`src/rtl/em4100_rx.sv`:
```
// EM4100 Manchester receiver: synchronizes the coil line, tracks bit phase from edge
// intervals, hunts for the nine-ones header and checks the 55-bit row/column-parity frame.
module em4100_rx #(
    parameter int HALF_BIT = 16
) (
    input  logic        clk,
    input  logic        rst_n,
    input  logic        en,
    input  logic        din,
    output logic [39:0] data,
    output logic        valid,
    output logic        err,
    output logic        locked
);
    localparam int CW  = 10;
    localparam int H3  = 3 * HALF_BIT;
    localparam int H5  = 5 * HALF_BIT;
    localparam int TMO = H5 / 2 + 1;

    // Interval bounds are compared against twice the measured interval so H/2 needs no rounding.
    localparam logic [CW:0]   SHORT_LO = HALF_BIT[CW:0];
    localparam logic [CW:0]   LONG_LO  = H3[CW:0];
    localparam logic [CW:0]   LONG_HI  = H5[CW:0];
    localparam logic [CW-1:0] TMO_C    = TMO[CW-1:0];

    typedef enum logic [1:0] {UNLOCKED, HUNT, DATA} state_t;

    state_t          state;
    logic            din_p0, din_p1, din_p2;
    logic            edge_det;
    logic [CW-1:0]   cnt, cnt_inc;
    logic [CW-1:0]   ivl_p3;
    logic            edge_p3, lvl_p3, tmo_p3;
    logic [3:0]      ones;
    logic [5:0]      bitcnt;
    logic            at_bnd;
    logic [53:0]     sr;
    logic [54:0]     frame;
    logic [CW:0]     two_ivl;
    logic            is_short, is_long, have_bit, bit_val, lose, nxt_bnd;

    function automatic logic [CW-1:0] sat_inc(input logic [CW-1:0] v);
        return (&v) ? v : v + 1'b1;
    endfunction

    function automatic logic frame_ok(input logic [54:0] f);
        logic ok;
        logic p;
        ok = ~f[54];
        for (int k = 0; k < 10; k++)
            if (^f[5*k +: 5]) ok = 1'b0;
        for (int j = 0; j < 4; j++) begin
            p = f[50+j];
            for (int i = 0; i < 10; i++) p = p ^ f[5*i+j];
            if (p) ok = 1'b0;
        end
        return ok;
    endfunction

    function automatic logic [39:0] frame_data(input logic [54:0] f);
        logic [39:0] d;
        for (int k = 0; k < 10; k++)
            for (int j = 0; j < 4; j++) d[4*k+j] = f[5*k+j];
        return d;
    endfunction

    assign edge_det = din_p1 ^ din_p2;
    assign cnt_inc  = sat_inc(cnt);

    // Stages p0..p2: synchronizer and edge detect; p3: interval snapshot per edge.
    always_ff @(posedge clk or negedge rst_n) begin
        if (!rst_n) begin
            din_p0  <= 1'b0;
            din_p1  <= 1'b0;
            din_p2  <= 1'b0;
            cnt     <= '0;
            ivl_p3  <= '0;
            edge_p3 <= 1'b0;
            lvl_p3  <= 1'b0;
            tmo_p3  <= 1'b0;
        end else begin
            din_p0 <= din;
            din_p1 <= din_p0;
            din_p2 <= din_p1;
            lvl_p3 <= din_p1;
            if (!en) begin
                cnt     <= '0;
                edge_p3 <= 1'b0;
                tmo_p3  <= 1'b0;
            end else begin
                edge_p3 <= edge_det;
                tmo_p3  <= !edge_det && (cnt_inc == TMO_C);
                if (edge_det) begin
                    ivl_p3 <= cnt_inc;
                    cnt    <= '0;
                end else begin
                    cnt <= cnt_inc;
                end
            end
        end
    end

    always_comb begin
        two_ivl  = {ivl_p3, 1'b0};
        is_short = (two_ivl >= SHORT_LO) && (two_ivl < LONG_LO);
        is_long  = (two_ivl >= LONG_LO) && (two_ivl <= LONG_HI);
        bit_val  = ~lvl_p3;
        have_bit = 1'b0;
        lose     = 1'b0;
        nxt_bnd  = at_bnd;
        if (edge_p3) begin
            if (state == UNLOCKED) begin
                have_bit = is_long;
            end else if (!at_bnd) begin
                if (is_short)     nxt_bnd  = 1'b1;
                else if (is_long) have_bit = 1'b1;
                else              lose     = 1'b1;
            end else begin
                if (is_short) begin
                    have_bit = 1'b1;
                    nxt_bnd  = 1'b0;
                end else begin
                    lose = 1'b1;
                end
            end
        end
        if (tmo_p3 && state != UNLOCKED) lose = 1'b1;
        frame = {bit_val, sr};
    end

    // Stage p4: lock/header/frame state machine with registered pulses.
    always_ff @(posedge clk or negedge rst_n) begin
        if (!rst_n) begin
            state  <= UNLOCKED;
            data   <= '0;
            valid  <= 1'b0;
            err    <= 1'b0;
            ones   <= '0;
            bitcnt <= '0;
            at_bnd <= 1'b0;
            sr     <= '0;
        end else begin
            valid <= 1'b0;
            err   <= 1'b0;
            if (!en) begin
                state  <= UNLOCKED;
                ones   <= '0;
                bitcnt <= '0;
                at_bnd <= 1'b0;
                sr     <= '0;
            end else if (lose) begin
                err    <= (state == DATA);
                state  <= UNLOCKED;
                ones   <= '0;
                bitcnt <= '0;
                at_bnd <= 1'b0;
            end else begin
                at_bnd <= nxt_bnd;
                if (have_bit) begin
                    case (state)
                        UNLOCKED: begin
                            state <= HUNT;
                            ones  <= {3'b000, bit_val};
                        end
                        HUNT: begin
                            if (!bit_val) begin
                                ones <= '0;
                            end else if (ones == 4'd8) begin
                                state  <= DATA;
                                ones   <= '0;
                                bitcnt <= '0;
                            end else begin
                                ones <= ones + 1'b1;
                            end
                        end
                        DATA: begin
                            sr <= frame[54:1];
                            if (bitcnt == 6'd54) begin
                                if (frame_ok(frame)) begin
                                    data  <= frame_data(frame);
                                    valid <= 1'b1;
                                end else begin
                                    err <= 1'b1;
                                end
                                state  <= HUNT;
                                ones   <= '0;
                                bitcnt <= '0;
                            end else begin
                                bitcnt <= bitcnt + 1'b1;
                            end
                        end
                        default: state <= UNLOCKED;
                    endcase
                end
            end
        end
    end

    assign locked = (state != UNLOCKED);

endmodule
```
`config.mk`:
```
export PLATFORM = asap7
export DESIGN_NAME = em4100_rx
export DESIGN_NICKNAME = d
export VERILOG_FILES = /design/src/rtl/em4100_rx.sv
export SDC_FILE = /design/constraint.sdc
export NUM_CORES = 1
export LEC_CHECK = 0
export BUFFER_PORTS_ARGS = -buffer_cell BUFx2_ASAP7_75t_R
export CAP_MARGIN = 20
export CORE_ASPECT_RATIO = 1.75
export CORE_MARGIN = 1
export CORE_UTILIZATION = 60
export CORNER = BC
export DETAILED_ROUTE_END_ITERATION = 16
export PLACE_DENSITY = 0.81
export SLEW_MARGIN = 20
export SYNTH_ARGS = -nofsm -noshare
export SYNTH_HDL_FRONTEND = slang
export SYNTH_SLANG_ARGS = --single-unit
```
`constraint.sdc`:
```
# times in ps, capacitances in fF
create_clock -name clk -period 290 [get_ports clk]
set_clock_uncertainty 5 [all_clocks]
set_input_delay 43.5 -clock clk [delete_from_list [all_inputs] [get_ports clk]]
set_output_delay 43.5 -clock clk [all_outputs]
set_load 5 [all_outputs]
```
==> results of run 1 <==
## area by class of cell
cell class,count,area (um2)
Clock buffer,23,4.55
Multi-Input combinational cell,429,48.7
Tap cell,130,3.79
Tie cell,134,5.86
Fill cell,863,48.1
Inverter,125,5.47
Clock inverter,9,0.758
Timing Repair Buffer,109,9.27
Sequential cell,134,50.8
## logic make-up after synthesis
group	count (synthesis)	share of synthesized area (%)
compound gates	182	18.3
buf+inv	157	7.65
simple gates	155	13.0
flops	134	47.2
xor+xnor	92	13.8
other cells	1	0.0406
## synthesized netlist by cell type
master / instances
DFFASRHQNx1: 134
INVx1: 125
XNOR2x2: 73
NAND2x1: 65
OA21x2: 57
OA211x2: 55
AOI21x1: 42
AO21x1: 24
BUFx2: 22
AND2x2: 19
NOR2x1: 18
OR3x1: 14
AND3x1: 12
XOR2x2: 10
AND4x1: 9
XNOR2x1: 8
AND5x1: 6
BUFx3: 5
BUFx6f: 5
OR2x2: 5
OR4x1: 4
AO22x1: 2
OAI21x1: 2
AND3x2: 1
NOR3x1: 1
OR4x2: 1
TIEHIx1: 1
XOR2x1: 1
## worst paths after layout
kind,cells after the start,to,slack [ps],start
worst max-delay path,8,data[36],6,sr[36]
worst min-delay path,4,din_p0,10,din
worst max register to register,8,data[36],6,sr[36]
worst min register to register,1,din_p1,27,din_p0
max in group asynchronous,4,data[11],174,rst_n
min in group asynchronous,3,data[36],11,rst_n
## state kept, by name (all words and copies together) (netlist names), 2 cells and up
register / cells
sr: 54
data: 40
cnt: 10
ivl_p3: 10
bitcnt: 6
ones: 4
state: 2
## metal layers
metal  wire length, um  GRT usage, %  share of wire, %  up-vias
M1                   -             -                 -     2639
M2                 606          20.9                30     3965
M3                1180          24.9                59      371
M6                   0             0                 0        0
M4                 152          2.22               7.6       57
M7                   0             0                 0        -
M5                  54          2.94               2.7        0
## worst max-delay path, stage by stage (launching register included)
cell,delay (ps)
DFFASRHQNx1,58
XNOR2x2,31
XNOR2x2,21
XNOR2x2,24
OR4x1,30
OR4x2,36
BUFx3,25
OA21x2,23
AOI21x1,9
## report_power, final
part	internal [uW]	leakage, uW	switching, uW
clock	455	0.00487	297
combinational	19.3	0.0605	55.0
sequential	460	0.0147	4.99
## timing repair
item,4_1_cts,5_1_grt
hold buffers,4,1
endpoints found under the hold margin,42,1
setup endpoints to repair,0,1
setup buffers,0,1
## per-stage QoR
| stage | utilization [%] | power [uW] |
|---|---|---|
| 2_1_floorplan | - | 528 |
| 3_3_place_gp | 69.6 | 546 |
| 3_5_place_dp | 69.6 | 547 |
| 4_1_cts | 72.8 | 1290 |
| 5_1_grt | 72.9 | 1320 |
| 6_report | 72.9 | 1290 |
==> results.sh, run 1 <==
export IMPL_status="finished clean"
export IMPL_cts_htree_levels=4
export IMPL_die_y_um=19.7
export IMPL_io_pins=47
export IMPL_grt_max_degree=56
export IMPL_antenna_cells=0
export IMPL_port_buffers=46
export IMPL_postRouteAntennaNets=0
export IMPL_core_area_um2=177
export IMPL_placedCellCount=1055
export IMPL_critical_path_required_ps=331
export IMPL_cts_buffers_inserted=17
export IMPL_synth_top_cell_area_share_pct=47.2
export IMPL_period_minus_slack_ps=284
export IMPL_clock_latency_ps=64
export IMPL_final_cell_mix="DFFASRHQNx1 (134), TIEHIx1 (134), INVx1 (125)"
export IMPL_drv_cap=0
export IMPL_clock_fmax_mhz=3520
export IMPL_cts_tree="built"
export IMPL_final_cell_area_um2=129
export IMPL_instances_no_fill=1093
export IMPL_areaGrowthSynthToFinish_pct=19.9
export IMPL_peakVddDrop_v=0.00530
export IMPL_wirelength_um=1990
export IMPL_finalCritPeriodShare_pct=98.0
export IMPL_cts_resized_gates=0
export IMPL_critPathLaunchType="flop"
export IMPL_placed_area_um2=123
export IMPL_grt_usage_pct=10.6
export IMPL_synth_top_area_cell="DFFASRHQNx1"
export IMPL_slew_headroom_pct=66.8
export IMPL_final_nets=954
export IMPL_clk_pin_slew_worst_paths_ps=12
export IMPL_hold_viol_final=0
export IMPL_avgSynthCellArea_um2=0.149
export IMPL_dr_pass1_iters=4
export IMPL_grt_pass1_vias=6681
export IMPL_cts_root_buf="BUFx4"
export IMPL_crit_type="flop to flop"
export IMPL_via_per_inst=6.43
export IMPL_synthTopCellsByArea="DFFASRHQNx1 (47%), XNOR2x2 (11%), OA211x2 (6.0%)"
export IMPL_fin_tns_setup_ps=0
export IMPL_place_ws_ps=10.9
export IMPL_ys_warn_count=1
export IMPL_fin_ws_ps=5.80
export IMPL_tightest_slew_ps=106
export IMPL_drive_gt1_share_pct=37.7
export IMPL_rows=65
export IMPL_arrival_ps=326
export IMPL_gr_total_overflow=0
export IMPL_p_per_area_nw_per_um2=10000
export IMPL_hold_class="input port to flop"
export IMPL_leakage_uw=0.0801
export IMPL_die_w_um=12.1
export IMPL_start_util_pct=60.8
export IMPL_cts_sinks=134
export IMPL_final_max_slew_viol_count=0
export IMPL_yosysSeqAreaShare_pct=47.2
export IMPL_vias=7032
export IMPL_critPathCaptureType="flop"
export IMPL_wl_per_cell_um=1.82
export IMPL_dp_hpwl_um=1470
export IMPL_grt_pass1_wl_um=3270
export IMPL_synthDistinctLibCells=28
export IMPL_finalSetupViolCount=0
export IMPL_place_gp_congestion=0.562
export IMPL_rsz0062_at_grt="no"
export IMPL_drc=0
export IMPL_whs_ps=9.67
export IMPL_die_area_um2=239
export IMPL_cts_buffer_depth=2
export IMPL_drt_initial_drc_count=162
export IMPL_ys_ff_latch=134
export IMPL_path_max_fanout=18
export IMPL_syn_cell_area_um2=108
export IMPL_synth_cells=721
Note: power is estimated with default switching activity, not from simulation.
==> run 2, diff against run 1 <==
--- a/config.mk
+++ b/config.mk
@@ -7,12 +7,14 @@
 export LEC_CHECK = 0
 export BUFFER_PORTS_ARGS = -buffer_cell BUFx2_ASAP7_75t_R
 export CAP_MARGIN = 20
+export CELL_PAD_IN_SITES_DETAIL_PLACEMENT = 1
+export CELL_PAD_IN_SITES_GLOBAL_PLACEMENT = 1
 export CORE_ASPECT_RATIO = 1.75
 export CORE_MARGIN = 1
-export CORE_UTILIZATION = 60
+export CORE_UTILIZATION = 51
 export CORNER = BC
 export DETAILED_ROUTE_END_ITERATION = 16
-export PLACE_DENSITY = 0.81
+export PLACE_DENSITY_LB_ADDON = 0.1
 export SLEW_MARGIN = 20
 export SYNTH_ARGS = -nofsm -noshare
 export SYNTH_HDL_FRONTEND = slang
==> run 2 against run 1 <==
  * Combinational power increased by 5.0%
  * Via count increased by 0.57%
  * Highest routed layer unchanged
  * Final area increased by 0.12%
  * Largest cell class unchanged
  * Critical endpoint is now data[33]
  * Total power increased by 3.2%
  * Critical path depth increased by 1
  * Global-route usage decreased by 0.17 points
  * Worst hold slack got worse by 4.9 ps
  * Register-to-register slack about the same
  * Non-clock buffer count decreased by 3
  * Fmax increased by 0.34%
  * Die area increased by 15%
==> results.sh, run 2 (synthesized netlist as in run 1, its figures left out) <==
export IMPL_gr_total_overflow=0
export IMPL_cts_buffer_depth=2
export IMPL_slew_headroom_pct=54.3
export IMPL_final_max_slew_viol_count=0
export IMPL_status="finished clean"
export IMPL_port_buffers=46
export IMPL_cts_htree_levels=4
export IMPL_grt_pass1_wl_um=3610
export IMPL_via_per_inst=6.43
export IMPL_finalCritPeriodShare_pct=97.7
export IMPL_top_regs="sr (54), data (40)"
export IMPL_rows=70
export IMPL_rsz0062_at_grt="no"
export IMPL_cts_sinks=134
export IMPL_path_max_fanout=18
export IMPL_max_stage_delay_ps=50
export IMPL_clk_pin_slew_worst_paths_ps=13
export IMPL_cts_root_buf="BUFx4"
export IMPL_final_cell_mix="DFFASRHQNx1 (134), TIEHIx1 (134), INVx1 (125)"
export IMPL_antenna_cells=0
export IMPL_whs_ps=4.80
export IMPL_wl_per_cell_um=2.06
export IMPL_fin_tns_setup_ps=0
export IMPL_crit_type="flop to flop"
export IMPL_clock_fmax_mhz=3530
export IMPL_cp_num_buf_inv=1
export IMPL_drive_gt1_share_pct=37.5
export IMPL_cp_slowest_cell="DFFASRHQNx1"
export IMPL_wirelength_um=2270
export IMPL_start_util_pct=52.3
export IMPL_hold_viol_final=0
export IMPL_final_nets=951
export IMPL_cts_tree="built"
export IMPL_finalSetupViolCount=0
export IMPL_areaGrowthSynthToFinish_pct=20.0
export IMPL_leakage_uw=0.0795
export IMPL_drt_initial_drc_count=146
export IMPL_die_w_um=13.0
export IMPL_arrival_ps=324
export IMPL_drc=0
export IMPL_grt_pass1_vias=7251
export IMPL_critPathLaunchType="flop"
export IMPL_die_y_um=21.2
export IMPL_p_per_area_nw_per_um2=10300
export IMPL_regArea_um2=50.8
export IMPL_period_minus_slack_ps=283
export IMPL_postRouteAntennaNets=0
export IMPL_vias=7072
export IMPL_grt_max_degree=53
export IMPL_fin_ws_ps=6.75
export IMPL_peakVddDrop_v=0.00713
export IMPL_timing_critical_path_mode_cell="XNOR2x1"
export IMPL_critical_path_required_ps=331
export IMPL_place_ws_ps=11.8
export IMPL_multi_input_area_um2=48.7
export IMPL_io_pins=47
export IMPL_clock_latency_ps=63
export IMPL_tightest_slew_ps=146
export IMPL_totalPowerFinal_uw=1330
export IMPL_dp_hpwl_um=1660
export IMPL_place_gp_congestion=0.527
export IMPL_largest_reg_flops=54
export IMPL_crit_family="XOR/XNOR gates"
export IMPL_path_cells="XNOR2x2 > XNOR2x1 > XNOR2x1 > XNOR2x1 > OR4x1 > OR4x2 > BUFx3 > OA21x2 > AOI21x1"
export IMPL_critPathCaptureType="flop"
export IMPL_fillers=1510
export IMPL_regMostFlops="sr"
export IMPL_die_area_um2=276
export IMPL_dr_pass1_iters=4
export IMPL_core_area_um2=206
export IMPL_drv_cap=0
export IMPL_cts_buffers_inserted=17
export IMPL_grt_usage_pct=10.4
export IMPL_hold_class="input port to async pin"
run 2: cell types whose count changed in the layout (fill, tap and decap cells not counted), sizes merged:
cell,change
BUF,+2
INV,-5
run 2: where the power goes:
part | switching [uW] | total, uW | internal (uW)
clock | 282 | 789 | 507
combinational | 57.1 | 78.1 | 20.9
sequential | 5.35 | 465 | 460
run 2: timing repair:
item	CTS	global route
setup buffers	0	2
endpoints found under the setup margin	0	1
resized for setup	0	0
hold buffers	4	0
endpoints found under the hold margin	25	0
run 2: layout make-up:
class	instances	share of cell area (%)
Clock buffer	28	4.08
Clock inverter	4	0.248
Inverter	125	4.23
Multi-Input combinational cell	429	37.6
Sequential cell	134	39.3
Tap cell	140	3.16
Tie cell	134	4.53
Timing Repair Buffer	106	6.84
run 2: per-stage QoR:
| step | instances | util (%) | instance area (um2) |
|---|---|---|---|
| after global routing | 1100 | 62.7 | 129 |
| after global placement | 1062 | 59.8 | 123 |
| final | 1100 | 62.7 | 129 |
| after floorplan | 854 | - | 114 |
| after CTS | 1098 | 62.6 | 129 |
| after detailed placement | 1062 | 59.8 | 123 |
run 2: metal layers:
layer,vias up,track usage (%),routed length [um]
M1,2631,-,-
M5,0,2.71,50
M7,-,0,0
M6,0,0,0
M3,254,25.5,1380
M4,48,2.40,127
M2,4139,19.0,707
run 2: path summary, 6_finish.rpt:
path                            startpoint  depth (start not counted)  slack, ps       end
worst max-delay path                 sr[5]                          9          7  data[33]
worst min-delay path                 rst_n                          2          5     valid
worst max register to register       sr[5]                          9          7  data[33]
worst min register to register      din_p0                          1         28    din_p1
max in group asynchronous            rst_n                          3        188   data[5]
min in group clk                       din                          4         10    din_p0
==> run 3, diff against run 2 <==
--- a/config.mk
+++ b/config.mk
@@ -10,7 +10,7 @@
 export CELL_PAD_IN_SITES_DETAIL_PLACEMENT = 1
 export CELL_PAD_IN_SITES_GLOBAL_PLACEMENT = 1
 export CORE_ASPECT_RATIO = 1.75
-export CORE_MARGIN = 1
+export CORE_MARGIN = 0.5
 export CORE_UTILIZATION = 51
 export CORNER = BC
 export DETAILED_ROUTE_END_ITERATION = 16
==> run 3 against run 2 <==
  * Final area grew 0.27%
  * Clock-buffer cell count fell by 8
  * Via count down 0.18%
  * Sequential cell count unchanged
  * Die area decreased by 12%
  * Highest routed layer unchanged
  * Setup slack worse by 3.1 ps
==> results.sh, run 3 (synthesized netlist as in run 1, its figures left out) <==
export IMPL_status="finished clean"
export IMPL_cts_root_buf="BUFx4"
export IMPL_fillers=1543
export IMPL_die_y_um=20.2
export IMPL_die_w_um=12.0
export IMPL_arrival_ps=328
export IMPL_final_max_slew_viol_count=0
export IMPL_period_minus_slack_ps=286
export IMPL_crit_family="XOR/XNOR gates"
export IMPL_clock_latency_ps=64
export IMPL_cts_tree="built"
export IMPL_clk_pin_slew_worst_paths_ps=13
export IMPL_drc=0
export IMPL_via_per_inst=6.39
export IMPL_hold_viol_final=0
export IMPL_cts_htree_levels=4
export IMPL_grt_max_degree=44
export IMPL_timing_critical_path_mode_cell="XNOR2x1"
export IMPL_final_nets=954
export IMPL_multi_input_area_um2=48.7
export IMPL_grt_pass1_vias=7072
export IMPL_port_buffers=46
export IMPL_cp_slowest_cell="DFFASRHQNx1"
export IMPL_wl_per_cell_um=1.99
export IMPL_regMostFlops="sr"
export IMPL_peakVddDrop_v=0.00596
export IMPL_finalSetupViolCount=0
export IMPL_core_area_um2=209
export IMPL_dp_hpwl_um=1590
export IMPL_rsz0062_at_grt="no"
export IMPL_antenna_cells=0
export IMPL_wl_m4_um=94
export IMPL_postRouteAntennaNets=0
export IMPL_timing_rr_start="sr[6]"
export IMPL_m3_wirelength_um=1360
export IMPL_io_pins=47
export IMPL_grt_pass1_wl_um=3540
export IMPL_start_util_pct=51.5
export IMPL_finalCritPeriodShare_pct=98.7
export IMPL_drt_initial_drc_count=80
export IMPL_instances_no_fill=1105
export IMPL_p_per_area_nw_per_um2=9850
export IMPL_fin_tns_setup_ps=0
export IMPL_drive_gt1_share_pct=37.7
export IMPL_regArea_um2=50.8
export IMPL_critPathCaptureType="flop"
export IMPL_cts_resized_gates=0
export IMPL_path_cells="XNOR2x2 > XNOR2x1 > XNOR2x1 > XNOR2x2 > XNOR2x1 > OR4x2 > BUFx6f > OA21x2 > AOI21x1"
export IMPL_vias=7059
export IMPL_critical_path_required_ps=331
export IMPL_areaGrowthSynthToFinish_pct=20.4
export IMPL_wl_m2_um=705
export IMPL_hold_class="input port to async pin"
export IMPL_gr_total_overflow=0
export IMPL_die_area_um2=242
export IMPL_largest_reg_flops=54
export IMPL_path_max_fanout=28
export IMPL_startpoint="sr[6]"
export IMPL_placedCellCount=1060
export IMPL_max_stage_delay_ps=54
export IMPL_clock_fmax_mhz=3490
export IMPL_top_regs="sr (54), data (40)"
export IMPL_cts_sinks=134
export IMPL_critPathLaunchType="flop"
export IMPL_cts_buffer_depth=2
export IMPL_wirelength_um=2200
export IMPL_place_gp_congestion=0.523
export IMPL_rows=71
export IMPL_leakage_uw=0.0803
export IMPL_dr_pass1_iters=3
export IMPL_final_cell_mix="DFFASRHQNx1 (134), TIEHIx1 (134), INVx1 (125)"
export IMPL_slew_headroom_pct=67.9
export IMPL_drv_cap=0
export IMPL_cp_num_buf_inv=1
export IMPL_grt_usage_pct=11.3
export IMPL_cts_buffers_inserted=17
export IMPL_tightest_slew_ps=103
export IMPL_crit_type="flop to flop"
run 3: changes by cell type in the layout (fill, tap and decap cells not counted), sizes merged:
cell | previous run | this run
BUF | 134 | 129
CKINVDC | 0 | 1
INV | 129 | 136
run 3: cell type report:
cell class              count  area share (%)
multi-input cells         429            37.5
inverters                 125            4.22
well taps                 142            3.19
repair buffers            109            7.23
clock buffers              20            3.14
clock inverters            12            1.00
tie cells                 134            4.52
flip-flops and latches    134            39.2
run 3: per-layer routing:
metal	part of all wire (%)	vias up	GRT usage (%)
M7	0	-	0
M6	0	0	0
M5	1.8	0	2.54
M4	4.3	45	1.94
M3	62	242	28.3
M2	32	4131	21.2
M1	-	2641	-
run 3: tightest hold or removal path, delay by kind of cell:
kind / cells / cell delay [ps]
buffers and inverters: 3 / 42
run 3: worst paths after layout:
path,endpoint,slack (ps),cells past startpoint
min in group clk,ivl_p3[9],10,3
hold reg to reg,din_p1,27,1
setup reg to reg,data[38],4,9
max in group asynchronous,state[0],214,4
setup / recovery,data[38],4,9
hold / removal,sr[23],3,3
run 3: where the power goes:
part           internal (uW)  switching, uW
Sequential               459           5.14
Combinational           20.1           56.5
Clock                    421            315
run 3: what timing repair did:
action / 4_1_cts / 5_1_grt
setup buffers: 0 / 7
hold buffers: 6 / 0
hold endpoints to repair: 30 / 0
setup endpoints to repair: 0 / 34
run 3: stage by stage:
step	area, um2	utilization [%]	worst slack (ps)	hold slack, ps	power (uW)
floorplan	114	-	18.8	21.6	528
global placement	123	58.9	16.0	26.3	548
detailed placement	123	58.9	8.79	26.6	549
CTS	129	61.7	4.73	2.71	1280
global route	130	62.0	1.06	0.946	1310
finish	130	62.0	3.66	3.43	1280
